<file path="src/rtl/coo_aggregation_engine.sv">
// coo_aggregation_engine
// GCN combination stage: buffers one transformed row per node, walks a COO
// edge list once while accumulating neighbour rows per destination node
// (optional self-loop / undirected modes, saturating sums), then streams
// the aggregated rows out over a valid/ready handshake.
module coo_aggregation_engine #(
   parameter int NUM_NODES  = 6,
   parameter int NUM_EDGES  = 6,
   parameter int OUT_COLS   = 3,
   parameter int DATA_WIDTH = 16,
   parameter int ACC_WIDTH  = 16,
   parameter int NODE_BW    = (NUM_NODES > 1) ? $clog2(NUM_NODES) : 1,
   parameter int EDGE_BW    = (NUM_EDGES > 1) ? $clog2(NUM_EDGES) : 1
) (
   input  logic                                  clk,
   input  logic                                  reset,
   input  logic                                  row_wr_en,
   input  logic [NODE_BW-1:0]                    row_wr_idx,
   input  logic [0:OUT_COLS-1][DATA_WIDTH-1:0]   FM_WM_Row,
   input  logic                                  done_trans,
   input  logic                                  self_loop_en,
   input  logic                                  undirected,
   output logic [EDGE_BW-1:0]                    coo_address,
   input  logic [0:1][NODE_BW-1:0]               coo_in,
   output logic                                  out_valid,
   input  logic                                  out_ready,
   output logic [NODE_BW-1:0]                    out_node,
   output logic [0:OUT_COLS-1][ACC_WIDTH-1:0]    fm_wm_adj_out,
   output logic                                  busy,
   output logic                                  err_flag,
   output logic                                  done_comb
);

   typedef logic [0:OUT_COLS-1][DATA_WIDTH-1:0] row_t;
   typedef logic [0:OUT_COLS-1][ACC_WIDTH-1:0]  acc_row_t;

   typedef enum logic [2:0] {
      ST_IDLE  = 3'd0,
      ST_INIT  = 3'd1,
      ST_EDGE  = 3'd2,
      ST_DRAIN = 3'd3,
      ST_DONE  = 3'd4
   } state_t;

   state_t                        state_r;
   logic [EDGE_BW-1:0]            coo_address_r;
   logic                          out_valid_r;
   logic [NODE_BW-1:0]            out_node_r;
   logic                          busy_r;
   logic                          err_flag_r;
   logic                          done_comb_r;
   logic                          self_loop_r;
   logic                          undirected_r;

   row_t     [NUM_NODES-1:0]      row_buf_r;
   acc_row_t [NUM_NODES-1:0]      acc_r;
   acc_row_t [NUM_NODES-1:0]      acc_init_s;
   acc_row_t [NUM_NODES-1:0]      acc_edge_s;

   row_t                          src_row_s;
   row_t                          dst_row_s;
   logic                          src_ok_s;
   logic                          dst_ok_s;
   logic                          edge_ok_s;
   logic                          self_edge_s;

   // Unsigned add of a zero-extended row element that clamps at all-ones.
   function automatic logic [ACC_WIDTH-1:0] sat_add(
      input logic [ACC_WIDTH-1:0]  a,
      input logic [DATA_WIDTH-1:0] b
   );
      logic [ACC_WIDTH:0] sum;
      sum = {1'b0, a} + (ACC_WIDTH+1)'(b);
      if (sum[ACC_WIDTH]) begin
         sat_add = '1;
      end else begin
         sat_add = sum[ACC_WIDTH-1:0];
      end
   endfunction

   assign coo_address = coo_address_r;
   assign out_valid   = out_valid_r;
   assign out_node    = out_node_r;
   assign busy        = busy_r;
   assign err_flag    = err_flag_r;
   assign done_comb   = done_comb_r;

   // Decode the current COO entry: fetch both endpoint rows and flag out-of-range nodes.
   always_comb begin
      src_row_s = '0;
      dst_row_s = '0;
      src_ok_s  = 1'b0;
      dst_ok_s  = 1'b0;
      for (int j = 0; j < NUM_NODES; j++) begin
         src_row_s = (coo_in[0] == NODE_BW'(j)) ? row_buf_r[j] : src_row_s;
         dst_row_s = (coo_in[1] == NODE_BW'(j)) ? row_buf_r[j] : dst_row_s;
         src_ok_s  = src_ok_s | (coo_in[0] == NODE_BW'(j));
         dst_ok_s  = dst_ok_s | (coo_in[1] == NODE_BW'(j));
      end
      edge_ok_s   = src_ok_s & dst_ok_s;
      self_edge_s = (coo_in[0] == coo_in[1]);
   end

   // Accumulator seed for INIT: own row when self-loops are on, zero otherwise.
   always_comb begin
      acc_init_s = '0;
      for (int i = 0; i < NUM_NODES; i++) begin
         for (int c = 0; c < OUT_COLS; c++) begin
            acc_init_s[i][c] = self_loop_r ? ACC_WIDTH'(row_buf_r[i][c]) : '0;
         end
      end
   end

   // Accumulator update for one EDGE cycle; the reverse direction is skipped on self-edges.
   always_comb begin
      acc_edge_s = acc_r;
      for (int i = 0; i < NUM_NODES; i++) begin
         for (int c = 0; c < OUT_COLS; c++) begin
            logic [DATA_WIDTH-1:0] add_dst;
            logic [DATA_WIDTH-1:0] add_src;
            add_dst = (edge_ok_s && (coo_in[1] == NODE_BW'(i))) ? src_row_s[c] : '0;
            add_src = (edge_ok_s && undirected_r && !self_edge_s &&
                       (coo_in[0] == NODE_BW'(i))) ? dst_row_s[c] : '0;
            acc_edge_s[i][c] = sat_add(sat_add(acc_r[i][c], add_dst), add_src);
         end
      end
   end

   // Present the accumulator of the current drain node, zero outside DRAIN.
   always_comb begin
      fm_wm_adj_out = '0;
      for (int j = 0; j < NUM_NODES; j++) begin
         fm_wm_adj_out = fm_wm_adj_out |
            (((state_r == ST_DRAIN) && (out_node_r == NODE_BW'(j))) ? acc_r[j] : '0);
      end
   end

   // Row buffer: written only while idle; slots beyond the node count are dropped.
   always_ff @(posedge clk or posedge reset) begin
      if (reset) begin
         row_buf_r <= '0;
      end else if ((state_r == ST_IDLE) && row_wr_en) begin
         for (int j = 0; j < NUM_NODES; j++) begin
            if (row_wr_idx == NODE_BW'(j)) begin
               row_buf_r[j] <= FM_WM_Row;
            end else begin
               row_buf_r[j] <= row_buf_r[j];
            end
         end
      end else begin
         row_buf_r <= row_buf_r;
      end
   end

   // Accumulators: seeded in INIT, updated once per EDGE cycle, held otherwise.
   always_ff @(posedge clk or posedge reset) begin
      if (reset) begin
         acc_r <= '0;
      end else begin
         case (state_r)
            ST_INIT: acc_r <= acc_init_s;
            ST_EDGE: acc_r <= acc_edge_s;
            default: acc_r <= acc_r;
         endcase
      end
   end

   // Run controller with registered status outputs.
   always_ff @(posedge clk or posedge reset) begin
      if (reset) begin
         state_r       <= ST_IDLE;
         coo_address_r <= '0;
         out_valid_r   <= 1'b0;
         out_node_r    <= '0;
         busy_r        <= 1'b0;
         err_flag_r    <= 1'b0;
         done_comb_r   <= 1'b0;
         self_loop_r   <= 1'b0;
         undirected_r  <= 1'b0;
      end else begin
         case (state_r)
            ST_IDLE: begin
               done_comb_r <= 1'b0;
               out_valid_r <= 1'b0;
               if (done_trans) begin
                  state_r       <= ST_INIT;
                  busy_r        <= 1'b1;
                  err_flag_r    <= 1'b0;
                  self_loop_r   <= self_loop_en;
                  undirected_r  <= undirected;
                  coo_address_r <= '0;
               end else begin
                  busy_r <= 1'b0;
               end
            end
            ST_INIT: begin
               state_r       <= ST_EDGE;
               coo_address_r <= '0;
            end
            ST_EDGE: begin
               if (!edge_ok_s) begin
                  err_flag_r <= 1'b1;
               end else begin
                  err_flag_r <= err_flag_r;
               end
               if (coo_address_r == EDGE_BW'(NUM_EDGES - 1)) begin
                  state_r       <= ST_DRAIN;
                  coo_address_r <= '0;
                  out_valid_r   <= 1'b1;
                  out_node_r    <= '0;
               end else begin
                  coo_address_r <= coo_address_r + EDGE_BW'(1);
               end
            end
            ST_DRAIN: begin
               if (out_ready) begin
                  if (out_node_r == NODE_BW'(NUM_NODES - 1)) begin
                     state_r     <= ST_DONE;
                     out_valid_r <= 1'b0;
                     out_node_r  <= '0;
                     done_comb_r <= 1'b1;
                  end else begin
                     out_node_r <= out_node_r + NODE_BW'(1);
                  end
               end else begin
                  out_node_r <= out_node_r;
               end
            end
            ST_DONE: begin
               state_r     <= ST_IDLE;
               done_comb_r <= 1'b0;
               busy_r      <= 1'b0;
            end
            default: begin
               state_r       <= ST_IDLE;
               coo_address_r <= '0;
               out_valid_r   <= 1'b0;
               out_node_r    <= '0;
               busy_r        <= 1'b0;
               done_comb_r   <= 1'b0;
            end
         endcase
      end
   end

endmodule

</file>
<file path="config.mk">
export PLATFORM = ihp-sg13g2
export DESIGN_NAME = coo_aggregation_engine
export DESIGN_NICKNAME = d
export VERILOG_FILES = /design/src/rtl/coo_aggregation_engine.sv
export SDC_FILE = /design/constraint.sdc
export NUM_CORES = 2
export LEC_CHECK = 0
export ABC_CLOCK_PERIOD_IN_PS = 17900
export BUFFER_PORTS_ARGS = -buffer_cell sg13g2_buf_2
export CORE_UTILIZATION = 65
export DETAILED_ROUTE_END_ITERATION = 6
export GPL_TIMING_DRIVEN = 0
export PLACE_DENSITY = 0.82
export SLEW_MARGIN = 15
export SYNTH_ARGS = -nofsm -noshare
export SYNTH_HDL_FRONTEND = slang
export SYNTH_SLANG_ARGS = --single-unit
</file>
<file path="constraint.sdc">
create_clock -name clk -period 17.9 [get_ports clk]
set_input_delay 3.58 -clock clk [delete_from_list [all_inputs] [get_ports clk]]
set_output_delay 3.58 -clock clk [all_outputs]
set_load 0.005 [all_outputs]
</file>
**After elaboration in Yosys (flattened, before gate mapping)**

Index checks and enable logic that the tools add are counted.

- Equal/unequal tests: 31
- Add/sub/neg operators: 38
- Reductions and logical operators: 47
- Muxes and demuxes: 133
- Bitwise operators: 20

Operators with widths:

| cell | count |
|---|---|
| 2-to-1 mux 16 bit | 90 |
| 2-to-1 mux 48 bit | 18 |
| adder 16 x 16 -> 17 bit | 36 |
| one-hot mux 288 bit (2 select lines) | 1 |
| bitwise OR 48 bit | 5 |
| == test 3 x 2 -> 1 bit, second input constant | 10 |
| == test 3 bit, second input constant | 10 |
| 2-to-1 mux 3 bit | 9 |
| logical AND 1 bit | 21 |
| one-hot mux 3 bit (3 select lines) | 2 |
| AND reduction 2 bit | 8 |
| == test 3 x 1 -> 1 bit, second input constant | 5 |
| zero test 3 bit | 5 |
| one-hot mux 3 bit (4 select lines) | 1 |
| bitwise OR 1 bit | 10 |
| AND reduction 3 bit | 3 |
| 2-to-1 mux 1 bit | 8 |
| != test 2 bit, second input constant | 4 |
| AND reduction 4 bit | 2 |
| adder 3 x 1 -> 3 bit, second input constant | 2 |
| one-hot mux 1 bit (2 select lines) | 3 |
| OR reduction 2 bit | 3 |
| OR reduction 3 bit | 2 |
| inverter 1 bit | 4 |
| other kinds (6) | 7 |

- Register bits after elaboration: 591
- Output and inout bits: 58

**Longest topological paths before layout**

- Word-level depth: 14
- Depth in mapped cells: 38
- Depth with buffers taken out: 22

**Least setup slack after synthesis**

OpenSTA, ideal clock, no wires.

- Path kind: input to register
- From: input port coo_in[5] (netlist bit)
- To: register acc_r[48] (netlist bit)
- Stages: 38
- Path buffers: 17
- Path slack: 10.660 ns
- Data arrival time: 7.114 ns
- Cell sequence: buf_16 -> nor2b_2 -> buf_8 -> and2_1 -> buf_4 -> buf_16 -> a221oi_1 -> buf_4 -> buf_16 -> buf_8 -> and3_1 -> buf_2 -> a21o_1 -> buf_8 -> o21ai_1 -> and4_1 -> buf_2 -> and3_1 -> [2 not listed] -> or4_1 -> buf_2 -> a22oi_1 -> buf_4 -> nor3_1 -> nor4_2 -> a221oi_1 -> buf_2 -> a221oi_1 -> nor3_2 -> a22oi_1 -> nand4_1 -> buf_2 -> a21o_1 -> a221oi_1 -> buf_4 -> buf_8 -> nand3_1

- Longest elaborated chain between the ends: 14

Ends and longest elaborated chain:

| element | line | RTL |
|---|---|---|
| start, declared | 24 | `input logic [0:1][NODE_BW-1:0] coo_in,` |
| == test 3 x 1 -> 1 bit / zero test 3 bit (equally long branches) | 95, 97, 123 |  |
| bitwise OR 1 bit (5 in a row) | 97 | `src_ok_s = src_ok_s \| (coo_in[0] == NODE_BW'(j));` |
| bitwise AND 1 bit | 100 | `edge_ok_s = src_ok_s & dst_ok_s;` |
| logical AND 1 bit, on equally long branches | 121, 122 |  |
| 2-to-1 mux 16 bit / logical AND 1 bit (equally long branches) | 121, 122 |  |
| adder 16 x 16 -> 17 bit / logical AND 1 bit (equally long branches) | 73, 122 |  |
| 2-to-1 mux 16 bit, on equally long branches | 74, 123 |  |
| adder 16 x 16 -> 17 bit (*) | 73 | `sum = {1'b0, a} + (ACC_WIDTH+1)'(b);` |
| 2-to-1 mux 16 bit (*) | 74 | `if (sum[ACC_WIDTH]) begin` |
| one-hot mux 288 bit (2 select lines) (*) | 160 | `case (state_r)` |
| end signal, assigned | 161 | `ST_INIT: acc_r <= acc_init_s;` |
| end signal, assigned | 162 | `ST_EDGE: acc_r <= acc_edge_s;` |
| end signal, assigned | 163 | `default: acc_r <= acc_r;` |
| end, declared | 56 | `acc_row_t [NUM_NODES-1:0] acc_r;` |

Mark *: on every way between the ends. The rest lies on a longest branch, timed or not.
A chain may end at the register's enable or synchronous reset.

**Final worst setup path**

- From: input port coo_in[4] (netlist bit)
- To: register acc_r[116] (netlist bit)

- Longest elaborated chain between the ends: 14

Ends and longest elaborated chain:

| element | line |
|---|---|
| == test 3 x 1 -> 1 bit / zero test 3 bit (equally long branches) | 95, 97 |
| bitwise OR 1 bit (5 in a row) | 97 |
| bitwise AND 1 bit | 100 |
| logical AND 1 bit, on equally long branches | 121, 122 |
| 2-to-1 mux 16 bit / logical AND 1 bit (equally long branches) | 121, 122 |
| adder 16 x 16 -> 17 bit / logical AND 1 bit (equally long branches) | 73, 122 |
| 2-to-1 mux 16 bit, on equally long branches | 74, 123 |
| adder 16 x 16 -> 17 bit (*) | 73 |
| 2-to-1 mux 16 bit (*) | 74 |
| one-hot mux 288 bit (2 select lines) (*) | 160 |

Marks and branches as above.

==> impl_results.rst <==
.. list-table::
   :header-rows: 1

   * - Metric
     - Value
   * - CTS Sinks
     - about 590
   * - Post-CTS Hold Buffers
     - 0
   * - Top FF cell, synth
     - sg13g2_dfrbpq_1
   * - Root buf cell
     - sg13g2_buf_16
   * - Die Ht
     - 498 um
   * - Number of input and output port buffers inserted
     - 64
   * - Data arrival time of the critical path
     - 16.16 ns
   * - Final Hold Viols
     - 0
   * - Share of the cycle needed by the critical path after routing
     - 88.6%
   * - Slowest library cell on the worst path
     - sg13g2_buf_1
   * - Worst Skew
     - roughly 0.077 ns
   * - Post-synthesis instance area
     - ~0.14 mm2
   * - Endpoints failing setup
     - 0
   * - Path type of the worst min-delay path
     - register to register
   * - Startpoint of the most critical setup path
     - coo_in[4]
   * - Net Sw Frac
     - 42.2%
   * - Synth-to-layout area growth
     - 7.99%
   * - Top library cells by usage in the layout, fill and taps aside
     - sg13g2_buf_1, sg13g2_nand2_1, sg13g2_o21ai_1
   * - CTS Buf Count
     - 91
   * - Most common cell after layout, fill and taps aside
     - sg13g2_buf_1
   * - Largest vdd supply drop
     - about 0.0045 V
   * - Yosys synthesis warning count
     - 1
   * - Final HPWL DP
     - 584000 um
   * - Pleak
     - 4820 nW
   * - Unrepaired setup endpoints after global routing
     - no
   * - Initial antenna violation count
     - 13
   * - Post-route DRC
     - 7
   * - Crit Path Max Fanout
     - 8
   * - Transition time at the pin with the least slew margin
     - just under 1 ns
   * - Cell mode on critical path
     - sg13g2_buf_1
   * - Largest buffer count on any clock path
     - 3
   * - Overall routing resource usage
     - about a third
   * - CP Capture Type
     - register
   * - Width of the die
     - 498 um
   * - Maximum clock rate
     - 63.0 MHz
   * - Tightest hold margin
     - 0.316 ns
   * - Fin. max-slew vios
     - 0
   * - Worst setup slack before clock tree synthesis
     - 3.27 ns
   * - Leftover overflow at the end of global routing
     - 0
   * - Number of routed nets with antenna violations
     - 0
   * - Post-layout min period
     - 15.87 ns
   * - Number of different library cells in the post-synthesis netlist
     - 45
   * - TritonCTS clock tree
     - done
   * - Via count
     - 107000
   * - Placer congestion estimate
     - 0.783
   * - Cell area after placement
     - 0.146 mm2
   * - Comb power frac
     - about half
   * - Number of top-level pins
     - 122
   * - Total iterations of the first detailed-routing run
     - 7
   * - Routed wire length
     - 708000 um
   * - Nets
     - 12400
   * - Failing checks
     - DRC, fanout limit
   * - Placement row count
     - 122
   * - Metal4 routed wirelength
     - 181000 um
   * - Max H-tree Level
     - 4
   * - PnR worst setup slack
     - 2.03 ns
   * - Area of the core
     - 0.213 mm2
   * - Internal power
     - 3.93 mW
   * - Switch Pwr
     - 2.87 mW
   * - Synthesized instance count
     - approximately 11000
   * - Fraction of final layout cells with drive strength greater than 1
     - 8.92%
   * - Final-layout setup total negative slack
     - 0 ns
   * - FF+latch count, synth
     - 591
   * - Starting DRT DRC Count
     - 19100
   * - Wirelength per Cell
     - 57.1 um
   * - Total Metal3 wirelength after detailed routing
     - 253000 um
   * - Die area
     - 0.248 mm2
   * - Launch point of the worst hold path
     - busy$_DFFE_PP0N_
   * - Syn_nets
     - approximately 11000
   * - Worst setup path category
     - primary input to register
   * - Vias in the first global route
     - approximately 90000
   * - Portion of the post-synthesis area used by sequential elements
     - roughly a fifth
   * - Syn Area/Cell
     - 12.2 um2
   * - Total of cells resized after clock tree synthesis
     - 0
   * - Power density cells
     - 45.2 mW/mm2
   * - Wire length of the first global-routing pass
     - slightly above 900000 um
   * - Number of buffers inserted by post-CTS setup repair
     - 0
   * - Critical register-to-register path startpoint
     - row_buf_r[129]$_DFFE_PP0P_
   * - Vias per std cell
     - roughly 8.6
   * - Effective utilization at floorplan
     - 65.3%
   * - Worst path max stage delay
     - 0.69 ns
   * - Worst slew slack as a fraction of its limit
     - 61.0%
   * - Outcome
     - finished with violations
   * - Clock latency on the worst-skew pair
     - 0.46 ns
   * - Max-cap violation count
     - 0
   * - Total number of tap cells
     - 0
   * - R2R Setup Slk
     - 10.76 ns
   * - WL Metal2
     - 186000 um
   * - Clock-pin transition on the worst setup and hold timing paths
     - 0.03 ns
   * - Seq pwr share
     - 32.8%
   * - Required time reported for the critical path endpoint
     - between 15 and 20 ns
   * - Portion of total power attributed to the clock network
     - 18.9%
   * - Kind of start point of the critical path
     - primary input
   * - Largest net degree at the start of global routing
     - 17
   * - Max-fanout violation count
     - 8
   * - Final instance area
     - 0.150 mm2
synthesized netlist by cell type, types with 209 or more instances:
| cell | n | share of area, % |
|---|---|---|
| sg13g2_a21o_1 | 255 | 2.3 |
| sg13g2_a21oi_1 | 736 | 4.8 |
| sg13g2_a221oi_1 | 282 | 2.9 |
| sg13g2_a22oi_1 | 819 | 6.4 |
| sg13g2_and2_1 | 209 | 1.4 |
| sg13g2_buf_1 | 1263 | 6.6 |
| sg13g2_buf_2 | 370 | 2.4 |
| sg13g2_buf_4 | 229 | 2.4 |
| sg13g2_dfrbpq_1 | 591 | 21 |
| sg13g2_inv_1 | 329 | 1.3 |
| sg13g2_mux2_1 | 462 | 6.0 |
| sg13g2_nand2_1 | 1041 | 5.4 |
| sg13g2_nand2b_1 | 257 | 1.7 |
| sg13g2_nand3_1 | 529 | 3.4 |
| sg13g2_nor2_1 | 855 | 4.5 |
| sg13g2_nor3_1 | 279 | 1.8 |
| sg13g2_o21ai_1 | 932 | 6.1 |
| sg13g2_xnor2_1 | 605 | 6.3 |
critical path, delay by kind of cell:
| kind | cells | cell delay [ns] |
|---|---|---|
| AO/OA/AOI/OAI | 4 | 0.53 |
| buffers and inverters | 34 | 10.73 |
| XOR/XNOR | 2 | 0.30 |
| AND/OR/NAND/NOR | 5 | 0.67 |
worst paths after layout:
kind,depth (start not counted),to
worst max-delay path,45,acc_r[116]$_DFFE_PP0P_
min in group asynchronous,4,acc_r[183]$_DFFE_PP0P_
worst max register to register,36,acc_r[224]$_DFFE_PP0P_
worst min register to register,2,busy$_DFFE_PP0N_
worst min-delay path,2,busy$_DFFE_PP0N_
max in group asynchronous,8,acc_r[25]$_DFFE_PP0P_
cells by family (layout without fill, tap and decap cells):
logic type                Yosys count  in the layout  share of synthesized area [%]
DFF                               591            591                           20.8
and+or+nand+nor                  4153           4153                           26.5
muxes                             471            471                           6.25
AOI/OAI and AO/OA                3082           3082                           23.1
xor gates and xnor gates          721            721                           7.51
other                               0             23                              0
buffers and inverters            2371           3363                           15.9
metrics by stage:
step / util, % / power, mW / instances
5_1_grt: 70.5 / 6.78 / 12400
4_1_cts: 70.5 / 6.48 / 12400
2_1_floorplan: - / 4.06 / 11400
3_3_place_gp: 65.6 / 5.01 / 11500
3_5_place_dp: 68.4 / 5.24 / 12300
6_report: 70.5 / 6.81 / 12400
area by class of cell:
type                    count  area (um2)
diodes                     23         125
plain buffers            2035       20300
clock buffers              97        4400
clock inverters             1        5.44
fillers                 10800       62900
inverters                 336        1850
multi-input cells        8427       88300
flip-flops and latches    591       29000
repair buffers            894        6600
flip-flops by register name (all words and copies together), names as in the netlist, 3 cells and up:
| register | count |
|---|---|
| state_r | 3 |
| coo_address | 3 |
| row_buf_r | 288 |
| acc_r | 288 |
| out_node | 3 |
per-layer routing:
layer   up-vias  track usage, %  share of wire, %
Metal1    41600               -                 -
Metal2    45700            56.2                26
Metal3    14100            49.3                36
Metal5        -            11.8                13
Metal4     5283            24.9                26
power groups by stage:
stage	Sequential [mW]	Clock (mW)	Combinational [mW]
floorplan	2.29	0	1.77
global placement	2.33	0	2.68
detailed placement	2.24	0	2.99
CTS	2.23	1.24	3.01
global route	2.24	1.29	3.24
finish	2.23	1.28	3.29
Power figures use the tool's default switching activity.
